==> config.mk <==
export PLATFORM = asap7
export DESIGN_NAME = player_motion
export DESIGN_NICKNAME = d
export VERILOG_FILES = /design/src/rtl/player_motion.sv
export SDC_FILE = /design/constraint.sdc
export NUM_CORES = 1
export LEC_CHECK = 0
export ABC_CLOCK_PERIOD_IN_PS = 510
export CAP_MARGIN = 5
export CORE_MARGIN = 1.5
export CORE_UTILIZATION = 40
export CORNER = WC
export CTS_CLUSTER_SIZE = 10
export DETAILED_ROUTE_END_ITERATION = 6
export DONT_BUFFER_PORTS = 1
export HOLD_SLACK_MARGIN = 12.0
export PLACE_DENSITY_LB_ADDON = 0.05
export REMOVE_ABC_BUFFERS = 1
export SLEW_MARGIN = 20
export SYNTH_ARGS = -nofsm -noshare
export SYNTH_HDL_FRONTEND = slang
export SYNTH_SLANG_ARGS = --single-unit
==> constraint.sdc <==
# times in ps, capacitances in fF
create_clock -name CLK -period 510 [get_ports CLK]
set_input_delay 102 -clock CLK [delete_from_list [all_inputs] [get_ports CLK]]
set_output_delay 102 -clock CLK [all_outputs]
set_load 0.5 [all_outputs]
==> src/rtl/player_motion.sv <==
// player_motion: latches decoded D-pad buttons and steps the player X/Y
// position on a programmable frame tick, clamping or wrapping at the
// playfield edges.
// Optional build macro PLAYER_MOTION_ACCEL_EN: per-axis hold counters that
// double the step after the same direction has been held for several ticks.
module player_motion #(
  parameter int X_W      = 10,
  parameter int Y_W      = 10,
  parameter int X_MAX    = 639,
  parameter int Y_MAX    = 479,
  parameter int X_INIT   = 320,
  parameter int Y_INIT   = 240,
  parameter int STEP     = 1,
  parameter int TICK_DIV = 416667,
  parameter int WRAP     = 0
) (
  input  logic           CLK,
  input  logic           RST,
  input  logic           Enable,
  input  logic           Recenter,
  input  logic           Readable,
  input  logic           Up,
  input  logic           Down,
  input  logic           Left,
  input  logic           Right,
  output logic [X_W-1:0] X,
  output logic [Y_W-1:0] Y,
  output logic           Tick,
  output logic           Moving
);

  localparam int CNT_W = (TICK_DIV > 1) ? $clog2(TICK_DIV) : 1;
  localparam logic [CNT_W-1:0] CNT_LAST = CNT_W'(TICK_DIV - 1);

  // Edge arithmetic is done one bit wider than the coordinate so that
  // pos+step and pos+span never overflow before the edge decision.
  localparam logic [X_W:0] X_MAX_E = (X_W+1)'(X_MAX);
  localparam logic [X_W:0] X_SPAN  = (X_W+1)'(X_MAX + 1);
  localparam logic [X_W:0] X_STEP1 = (X_W+1)'(STEP);
  localparam logic [Y_W:0] Y_MAX_E = (Y_W+1)'(Y_MAX);
  localparam logic [Y_W:0] Y_SPAN  = (Y_W+1)'(Y_MAX + 1);
  localparam logic [Y_W:0] Y_STEP1 = (Y_W+1)'(STEP);

  // Latched buttons, ordered {Up, Down, Left, Right}
  logic [3:0]       r_btn;
  logic [CNT_W-1:0] r_cnt;
  logic [X_W-1:0]   r_x;
  logic [Y_W-1:0]   r_y;
  logic             r_tick;
  logic             r_moving;

  logic             w_tick_int;
  logic             w_x_inc, w_x_dec, w_y_inc, w_y_dec;
  logic [X_W:0]     w_x_ext, w_x_sum, w_x_step;
  logic [Y_W:0]     w_y_ext, w_y_sum, w_y_step;
  logic [X_W-1:0]   w_x_next;
  logic [Y_W-1:0]   w_y_next;

  assign w_tick_int = Enable && (r_cnt == CNT_LAST);

  // Opposing buttons on an axis cancel each other out
  assign w_x_inc = r_btn[0] & ~r_btn[1];
  assign w_x_dec = r_btn[1] & ~r_btn[0];
  assign w_y_inc = r_btn[2] & ~r_btn[3];
  assign w_y_dec = r_btn[3] & ~r_btn[2];

`ifdef PLAYER_MOTION_ACCEL_EN
  localparam logic [X_W:0] X_STEP2 = (X_W+1)'(2 * STEP);
  localparam logic [Y_W:0] Y_STEP2 = (Y_W+1)'(2 * STEP);

  // Hold count and last moving direction per axis; direction is {inc, dec}
  logic [2:0] r_x_hold, r_y_hold;
  logic [1:0] r_x_dir,  r_y_dir;

  assign w_x_step = (r_x_hold >= 3'd4) ? X_STEP2 : X_STEP1;
  assign w_y_step = (r_y_hold >= 3'd4) ? Y_STEP2 : Y_STEP1;

  // Hold counters: count consecutive same-direction ticks, saturating at 7
  always_ff @(posedge CLK) begin
    if (RST || Recenter) begin
      r_x_hold <= '0;
      r_y_hold <= '0;
      r_x_dir  <= '0;
      r_y_dir  <= '0;
    end else if (w_tick_int) begin
      r_x_dir <= {w_x_inc, w_x_dec};
      r_y_dir <= {w_y_inc, w_y_dec};
      if (({w_x_inc, w_x_dec} != 2'b00) && ({w_x_inc, w_x_dec} == r_x_dir)) begin
        if (r_x_hold != 3'd7) r_x_hold <= r_x_hold + 3'd1;
      end else begin
        r_x_hold <= '0;
      end
      if (({w_y_inc, w_y_dec} != 2'b00) && ({w_y_inc, w_y_dec} == r_y_dir)) begin
        if (r_y_hold != 3'd7) r_y_hold <= r_y_hold + 3'd1;
      end else begin
        r_y_hold <= '0;
      end
    end
  end
`else
  assign w_x_step = X_STEP1;
  assign w_y_step = Y_STEP1;
`endif

  assign w_x_ext = {1'b0, r_x};
  assign w_y_ext = {1'b0, r_y};
  assign w_x_sum = w_x_ext + w_x_step;
  assign w_y_sum = w_y_ext + w_y_step;

  // Next X: step toward the pressed side, then clamp or wrap at the edges
  always_comb begin
    w_x_next = r_x;
    if (w_x_inc) begin
      if (w_x_sum > X_MAX_E)
        w_x_next = (WRAP != 0) ? X_W'(w_x_sum - X_SPAN) : X_W'(X_MAX_E);
      else
        w_x_next = X_W'(w_x_sum);
    end else if (w_x_dec) begin
      if (w_x_ext < w_x_step)
        w_x_next = (WRAP != 0) ? X_W'(w_x_ext + X_SPAN - w_x_step) : '0;
      else
        w_x_next = X_W'(w_x_ext - w_x_step);
    end
  end

  // Next Y: Down increments, Up decrements, same edge handling as X
  always_comb begin
    w_y_next = r_y;
    if (w_y_inc) begin
      if (w_y_sum > Y_MAX_E)
        w_y_next = (WRAP != 0) ? Y_W'(w_y_sum - Y_SPAN) : Y_W'(Y_MAX_E);
      else
        w_y_next = Y_W'(w_y_sum);
    end else if (w_y_dec) begin
      if (w_y_ext < w_y_step)
        w_y_next = (WRAP != 0) ? Y_W'(w_y_ext + Y_SPAN - w_y_step) : '0;
      else
        w_y_next = Y_W'(w_y_ext - w_y_step);
    end
  end

  // Button latch, prescaler, and position update with RST > Recenter > tick
  always_ff @(posedge CLK) begin
    if (RST) begin
      r_btn    <= '0;
      r_cnt    <= '0;
      r_x      <= X_W'(X_INIT);
      r_y      <= Y_W'(Y_INIT);
      r_tick   <= 1'b0;
      r_moving <= 1'b0;
    end else begin
      if (Readable) r_btn <= {Up, Down, Left, Right};

      if (!Enable || w_tick_int) r_cnt <= '0;
      else                       r_cnt <= r_cnt + CNT_W'(1);

      r_tick <= w_tick_int & ~Recenter;

      if (Recenter) begin
        r_x <= X_W'(X_INIT);
        r_y <= Y_W'(Y_INIT);
      end else if (w_tick_int) begin
        r_x      <= w_x_next;
        r_y      <= w_y_next;
        r_moving <= (w_x_next != r_x) || (w_y_next != r_y);
      end
    end
  end

  assign X      = r_x;
  assign Y      = r_y;
  assign Tick   = r_tick;
  assign Moving = r_moving;

endmodule

==> flow_summary_export.csv, run 1 <==
group,metric,value,unit
outcome,status,"finished with violations",
outcome,violations,"setup timing",
finish,nNetsFinal,548,
timing,rsz0062_at_grt,"yes",
finish,area_growth,21.9,%
logic_synthesis,syn_inst,443,
hold_path,hp-class,"in -> reg",
routing,m2Wirelength,506,µm
die,rows,40,
timing,finalHoldViolCount,0,
routing,wire_per_inst,2.01,µm
placed_design,dpl.hpwl,1.00,mm
grt,grt_max_degree,20,
placed_design,placed_cells,597,
finish,fin_util,50.5,%
timing,layout_min_cycle_time,530,ps
routing,wl_m4,114,µm
power,power_frac_clock,36.6,%
die,core_area,120,µm²
worst_setup_path,end_kind,"flip-flop",
power,comb_power_share,15.1,%
worst_setup_path,reg2regPathDepth,9,
clocking,cts_buffer_depth,2,
clocking,numCtsBuffers,5,
timing,worst_slack,-19.9,ps
timing,fin_crit_sh,104,%
timing,worst_clock_skew,7.08,ps
clocking,cts_sinks,45,
timing,tns,-25.8,ps
logic_synthesis,yosysSeqAreaShare,26.5,%
die,die_x,14.1,µm
power,design_power_total,172,µW
routing,drc,0,
clocking,clk_latency,86,ps
worst_setup_path,timing.rr.start,"X[1]",
power,intPower,128,µW
run,max_cap_violations,0,
grt,overflow,0,
timing,fmax,1890,MHz
worst_setup_path,crit_type,"reg -> reg",
routing,routed_wl,1.25,mm
hold_path,hp-start,"RST",
timing,slew_headroom,33.4,%
power,swShare,24.6,%
power,vdd_ir_drop_max,1.97,mV
placed_design,io_buffers,0,
hold_path,hold_depth,2,
finish,mostFrequentLayoutCell,"BUFx2",
worst_setup_path,crit_path_start,"X[1]",
routing,vias,4283,
routing,postRouteAntennaNets,0,
worst_setup_path,worstPathRequired,594,ps
worst_setup_path,arrival,614,ps
power,p_leak,876,nW
grt,track_usage,7.68,%
timing,hold_ws,32.8,ps
routing,route.m3.wl,591,µm
finish,antennaDiodeCount,0,
finish,instances_no_fill,620,
clocking,cts-root-buf,"BUFx4",
worst_setup_path,r2r_slack,-20,ps
power,seq_power_share,48.3,%
clocking,htreeDepth,2,
logic_synthesis,avgSynthCellArea,0.112,µm²
die,start_util,41.4,%
routing,drt-initial-drc-count,116,
placed_design,post_dp_cell_area,57.4,µm²
logic_synthesis,netlist_area,49.5,µm²
placed_design,dp_slack,-28.1,ps
die,pin_count,31,
logic_synthesis,yosysWarnings,1,
power,switchingPower,42.2,µW
routing,dr.pass1.iters,4,
finish,drive_gt1_share,42.4,%
power,p_per_area,2840,nW/µm²
logic_synthesis,ys_ff_latch,45,
clocking,cts.reportedPaths.clkPinSlew,45,ps
grt,grt_pass1_vias,3922,
worst_setup_path,cp_max_fo,5,
timing,drv_slew,0,
routing,via_per_inst,6.91,
grt,grt_pass1_wl,1.96,mm
finish,final_cell_mix,"104 x BUFx2, 45 x DFFHQNx1, 45 x NAND2x1",
clocking,postCtsHoldBufs,0,
routing,top_layer_used,"M5",
die,die_y,14.1,µm
timing,worst_pin_slew,213,ps
placed_design,place_congestion,0.567,
worst_setup_path,start_kind,"flip-flop",
die,fp.dieArea,199,µm²
logic_synthesis,ys_types,32,
finish,n_fill_cell,693,
clocking,cts_tree,"built",
timing,setup_viol,2,
finish,fin_area,60.3,µm²
==> state kept, by name (all words and copies together), names as in the netlist <==
name    flops
Y          10
X          10
Moving      1
Tick        1
r_cnt      19
r_btn       4
==> synthesized netlist by cell type <==
cell,instances,area (µm²)
AO222x2,1,0.175
OAI21x1,6,0.700
AND4x1,13,1.33
INVx1,42,1.84
XNOR2x1,1,0.175
AND5x1,10,1.17
NAND3x1,2,0.321
XNOR2x2,10,1.60
BUFx3,1,0.0875
BUFx2,36,2.62
AO32x1,3,0.350
AOI21x1,5,0.583
OR2x2,12,1.05
AND3x1,39,3.41
OA22x2,1,0.146
AOI22x1,1,0.146
NOR2x1,18,1.57
AO21x1,40,3.50
NAND2x1,47,4.11
OA21x2,19,1.94
OAI22x1,2,0.292
OR4x1,11,1.12
OR5x1,7,0.816
AO221x1,5,0.729
DFFHQNx1,45,13.1
XOR2x2,1,0.160
AOI211x1,1,0.175
NOR3x1,1,0.160
AND2x2,25,2.19
OA211x2,19,2.22
BUFx4f,1,0.117
OR3x1,18,1.57
==> area by class of cell <==
cell class              count  area (µm²)  share of cell area (%)
clock buffers               7        1.06                    1.76
clock inverters             1       0.321                   0.532
inverters                  42        1.87                    3.09
multi-input cells         318        32.0                    53.0
flip-flops and latches     45        13.1                    21.7
well taps                  80        2.33                    3.87
repair buffers            127        9.68                    16.0
==> repair_timing <==
item,CTS,global route
endpoints found under the setup margin,5,6
pin swaps,30,14
resized for setup,12,6
setup buffers,10,5
==> layer usage <==
metal  up-vias  global-route usage, %
M1        1745                      -
M2        2290                   18.2
M3         219                   15.2
M4          29                   2.12
M5           0                   1.77
M6           0                      0
M7           -                      0
==> worst paths after layout <==
| kind | endpoint |
|---|---|
| worst min register to register | r_cnt[6] |
| worst max register to register | Moving |
| worst min-delay path | Moving |
| worst max-delay path | Moving |
==> critical path, cell delays in order (launching register included) <==
cell and delay (ps):
DFFHQNx1 105, BUFx3 43, AND3x1 40, NOR2x1 18, OA211x2 49, OR3x1 54, AND2x2 36, OR5x1 70
OR5x1 73, OA22x2 41
==> power groups by stage <==
stage	sequential, mW	combinational [mW]	clock (mW)
2_1_floorplan	0.0871	0.0174	0
3_3_place_gp	0.0864	0.0254	0
3_5_place_dp	0.0864	0.0254	0
4_1_cts	0.0828	0.0257	0.0635
5_1_grt	0.0829	0.0271	0.0662
6_report	0.0828	0.0260	0.0628
==> logic make-up (layout without fill, tap and decap cells) <==
kind of cell	after synthesis	count (layout)	share of synthesized area [%]
buf+inv	80	177	9.43
flops	45	45	26.5
simple gates	203	203	38.0
compound gates	103	103	22.1
xor+xnor	12	12	3.92
No activity file was read; power rests on OpenSTA's default activity.
==> inputs of run 2 (changes only) <==
GPL_TIMING_DRIVEN = 1   (was default)
PLACE_DENSITY_LB_ADDON = 0.12   (was 0.05)
==> run 2 against run 1 <==
  * The flow still finishes with violations (setup timing)
  * First-iteration DRC count decreased by 16%
  * Hold slack got worse by 3.0 ps
  * Design area decreased by 1.9%
  * Die area unchanged
  * Clock skew decreased by 1.2 ps
  * Critical path depth unchanged
  * Sequential share of layout area increased by 0.42 points
  * Via count increased by 1.1%
  * Non-clock buffer count decreased by 5
  * Total power decreased by 8.7%
  * Largest cell class unchanged
  * Highest routed layer unchanged
==> flow_summary_export.csv, run 2 (synthesis results as in run 1) <==
group,metric,value,unit
worst_setup_path,start_kind,"flip-flop",
routing,dr.pass1.iters,4,
timing,drv_slew,0,
worst_setup_path,arrival,627,ps
clocking,cts-root-buf,"BUFx4",
grt,grt_pass1_vias,3873,
grt,grt_pass1_wl,1.92,mm
worst_setup_path,cp_common_cell,"OR5x1",
worst_setup_path,crit_type,"reg -> reg",
timing,worst_slack,-30.6,ps
finish,largest_register,"r_cnt",
timing,worst_pin_slew,150,ps
worst_setup_path,path_cells,"AND5x1 > BUFx2 > AND3x1 > NAND2x1 > OA21x2 > OA211x2 > OR5x1 > OR5x1 > OA22x2",
grt,grt_max_degree,20,
finish,multiInputGateArea,31.7,µm²
power,p_per_area,2650,nW/µm²
routing,postRouteAntennaNets,0,
placed_design,place_congestion,0.567,
timing,slew_headroom,53.0,%
die,start_util,41.4,%
run,max_cap_violations,0,
placed_design,io_buffers,0,
timing,setup_viol,3,
worst_setup_path,path_buf_inv,1,
routing,drc,0,
timing,finalHoldViolCount,0,
clocking,cts.reportedPaths.clkPinSlew,45,ps
outcome,violations,"setup timing",
hold_path,hp-class,"in -> reg",
routing,drt-initial-drc-count,98,
finish,final_cell_mix,"105 x BUFx2, 47 x NAND2x1, 45 x DFFHQNx1",
clocking,cts_buffer_depth,2,
power,p_leak,850,nW
routing,routed_wl,1.21,mm
timing,fin_crit_sh,106,%
routing,vias,4328,
die,die_x,14.1,µm
worst_setup_path,end_kind,"flip-flop",
clocking,clk_latency,86,ps
grt,track_usage,7.50,%
die,rows,40,
timing,layout_min_cycle_time,541,ps
finish,largest_reg_flops,19,
finish,nNetsFinal,543,
clocking,cts_tree,"built",
worst_setup_path,cp_max_fo,4,
die,core_area,120,µm²
placed_design,dpl.hpwl,977,µm
finish,area_growth,19.6,%
worst_setup_path,path_delay_family,"simple AND/OR/NAND/NOR gates",
finish,fin_area,59.2,µm²
clocking,htreeDepth,2,
worst_setup_path,worst_path_max_delay_cell,"DFFHQNx1",
timing,tns,-56.6,ps
grt,overflow,0,
clocking,numCtsBuffers,5,
die,fp.dieArea,199,µm²
routing,wire_per_inst,1.97,µm
outcome,status,"finished with violations",
finish,regArea,13.1,µm²
timing,fmax,1850,MHz
clocking,postCtsHoldBufs,0,
timing,rsz0062_at_grt,"yes",
die,pin_count,31,
placed_design,post_dp_cell_area,57.3,µm²
finish,antennaDiodeCount,0,
die,die_y,14.1,µm
finish,drive_gt1_share,41.1,%
timing,worst_clock_skew,5.88,ps
worst_setup_path,critPathMaxStageDelay,98,ps
routing,via_per_inst,7.04,
worst_setup_path,worstPathRequired,596,ps
finish,n_fill_cell,682,
power,vdd_ir_drop_max,1.60,mV
finish,mostFrequentLayoutCell,"BUFx2",
clocking,cts_sinks,45,
==> run 2: cell count changes in the layout (fill, tap and decap cells not counted), sizes merged <==
cell  before  now
BUF      134  127
INV       42   44
==> run 2: area by class of cell <==
cell class              count  area share (%)
multi-input cells         318            53.6
flip-flops and latches     45            22.2
repair buffers            122            15.4
well taps                  80            3.94
inverters                  42            3.13
clock buffers               5           0.862
clock inverters             3           0.862
==> run 2: worst paths after layout <==
path | from | endpoint | slack (ps) | cells after the start
setup / recovery | Y[4] | Moving | -31 | 9
hold / removal | RST | Moving | 30 | 2
setup reg to reg | Y[4] | Moving | -31 | 9
hold reg to reg | r_cnt[6] | r_cnt[6] | 110 | 2
==> run 2: worst reg2reg max path: cells and delay by family, from the launching register on <==
family | cells | stage delay (ps)
AND/OR/NAND/NOR | 5 | 286
flip-flops | 1 | 98
AO/OA/AOI/OAI | 3 | 125
buffers and inverters | 1 | 33
==> run 2: what timing repair did <==
item                                    CTS  global route
setup buffers                             7             3
gates resized for setup                   2             5
endpoints found under the setup margin    5             5
gates cloned                              0             0
endpoints found under the hold margin     0             0
pin swaps                                15             3
==> run 2: power by group <==
group | switching (mW) | internal, mW | leakage (nW)
Sequential | 0.000528 | 0.0822 | 119
Clock | 0.0313 | 0.0171 | 13.3
Combinational | 0.0118 | 0.0128 | 718
==> run 2: routing by layer <==
layer	vias up	GRT usage (%)	wire length (µm)
M1	1733	-	-
M2	2344	17.4	493
M3	227	15.0	582
M4	24	2.14	102
M5	0	1.83	35
M6	0	0	0
M7	-	0	0
==> run 2: per-stage QoR <==
step	std cells	power, mW	utilization, %	worst slack (ps)	hold WS, ps
floorplan	405	0.104	-	-84.8	99.4
global placement	597	0.112	47.9	-25.2	103
detailed placement	597	0.112	47.9	-30.3	104
CTS	612	0.158	49.3	-30.3	28.6
global route	615	0.161	49.5	-46.1	25.5
finish	615	0.157	49.5	-30.6	29.8
==> inputs of run 3 (changes only) <==
SETUP_SLACK_MARGIN = 30.0   (was default)
==> run 3 against run 2 <==
  * Flip-flop and latch count is the same
  * Largest cell class unchanged
  * Critical path depth unchanged
  * Setup slack got worse by 0.86 ps
  * Via count is 1.8% higher
  * Design area grew 2.7%
  * The run still ends with setup timing unresolved
  * Total power rose by 0.76%
  * Hold slack improved by 0.32 ps
  * Clock power about the same
  * Global-route usage hardly changed
==> flow_summary_export.csv, run 3 (synthesis results as in run 1) <==
group,metric,value,unit
finish,fin_util,50.8,%
placed_design,place_congestion,0.567,
finish,regArea,13.1,µm²
timing,fmax,1850,MHz
placed_design,dpl.hpwl,977,µm
worst_setup_path,worstPathRequired,596,ps
timing,tns,-61.2,ps
die,die_x,14.1,µm
timing,slew_headroom,52.4,%
placed_design,post_dp_cell_area,57.3,µm²
timing,rsz0062_at_grt,"yes",
finish,nNetsFinal,551,
grt,grt_pass1_wl,1.92,mm
routing,vias,4404,
routing,drc,0,
finish,largest_register,"r_cnt",
run,max_cap_violations,0,
grt,grt_pass1_vias,3875,
finish,n_fill_cell,685,
finish,fin_area,60.8,µm²
timing,worst_clock_skew,6.14,ps
die,fp.dieArea,199,µm²
finish,largest_reg_flops,19,
worst_setup_path,start_kind,"flip-flop",
die,core_area,120,µm²
finish,area_growth,22.8,%
finish,drive_gt1_share,42.7,%
timing,worst_slack,-31.5,ps
grt,grt.busiest_layer,"M2",
routing,route.m3.wl,605,µm
die,die_y,14.1,µm
hold_path,hp-class,"in -> reg",
grt,grt.m3_usage,15.1,%
worst_setup_path,end_kind,"flip-flop",
die,pin_count,31,
clocking,cts_tree,"built",
power,p_per_area,2600,nW/µm²
clocking,cts.reportedPaths.clkPinSlew,45,ps
grt,grt_max_degree,20,
outcome,violations,"setup timing",
power,vdd_ir_drop_max,1.64,mV
grt,overflow,0,
timing,worst_pin_slew,152,ps
timing,hold_ws,30.1,ps
routing,routed_wl,1.24,mm
outcome,status,"finished with violations",
die,start_util,41.4,%
finish,instances_no_fill,623,
worst_setup_path,arrival,628,ps
routing,wl_m4,97,µm
clocking,cts_buffer_depth,2,
worst_setup_path,cp_max_fo,5,
placed_design,placed_cells,597,
finish,final_cell_mix,"97 x BUFx2, 46 x NAND2x1, 45 x DFFHQNx1",
finish,antennaDiodeCount,0,
timing,drv_slew,0,
grt,track_usage,7.51,%
finish,mostFrequentLayoutCell,"BUFx2",
finish,multiInputGateArea,32.2,µm²
timing,setup_viol,3,
timing,fin_crit_sh,106,%
die,rows,40,
routing,drt-initial-drc-count,94,
grt,m2_usage,17.4,%
clocking,htreeDepth,2,
placed_design,io_buffers,0,
routing,m2Wirelength,506,µm
routing,dr.pass1.iters,4,
routing,wire_per_inst,2.00,µm
routing,postRouteAntennaNets,0,
grt,use_m4,2.14,%
power,p_leak,892,nW
clocking,numCtsBuffers,5,
clocking,cts-root-buf,"BUFx4",
timing,layout_min_cycle_time,541,ps
clocking,clk_latency,86,ps
routing,via_per_inst,7.07,
timing,finalHoldViolCount,0,
worst_setup_path,crit_type,"reg -> reg",
clocking,cts_sinks,45,
[run 3: cell count changes in the layout (fill, tap and decap cells not counted), moves of 2 or more]
cell    previous run  this run
AND5x2             0         2
BUFx3             17        27
BUFx6f             0         4
AND5x1            10         8
BUFx2            105        97
BUFx4f             0         2
[run 3: worst paths after layout]
check                           slack, ps  depth (start not counted)        to      from
worst min-delay path                   30                          2    Moving       RST
worst max register to register        -31                          9    Moving      X[0]
worst max-delay path                  -31                          9    Moving      X[0]
worst min register to register        110                          2  r_cnt[6]  r_cnt[6]
[run 3: cell type report]
class	instances	share of cell area [%]
clock buffers	5	0.840
multi-input cells	318	53.0
repair buffers	130	16.9
inverters	42	3.07
clock inverters	3	0.840
flip-flops and latches	45	21.6
well taps	80	3.84
[run 3: metrics by stage]
step           worst slack, ps  total power, mW
4_1_cts                  -30.3            0.158
3_5_place_dp             -30.3            0.112
5_1_grt                  -45.6            0.163
6_report                 -31.5            0.158
3_3_place_gp             -25.2            0.112
2_1_floorplan            -84.8            0.104
[run 3: critical path: stages (launching register included)]
cell and delay [ps]:
DFFHQNx1 106, BUFx3 41, OR5x1 76, OR3x1 66, NAND2x1 27, OA21x2 33
AND3x1 41, XNOR2x2 57, OR4x1 53, OA22x2 41
[run 3: metal layers]
metal  share of wire (%)  up-vias
M2                    41     2421
M5                   2.8        0
M6                     0        0
M4                   7.8       25
M3                    49      209
M7                     0        -
M1                     -     1749
[run 3: timing repair]
item                                    in CTS  in global routing
pin swaps                                   18                 19
setup buffers                                8                 11
hold buffers                                 0                  0
gates resized for setup                     10                 26
endpoints found under the setup margin      11                 32
[run 3: where the power goes]
group | switching [mW] | total, mW | internal [mW]
logic | 0.0122 | 0.0265 | 0.0136
clock network | 0.0313 | 0.0484 | 0.0171
registers | 0.000526 | 0.0828 | 0.0822
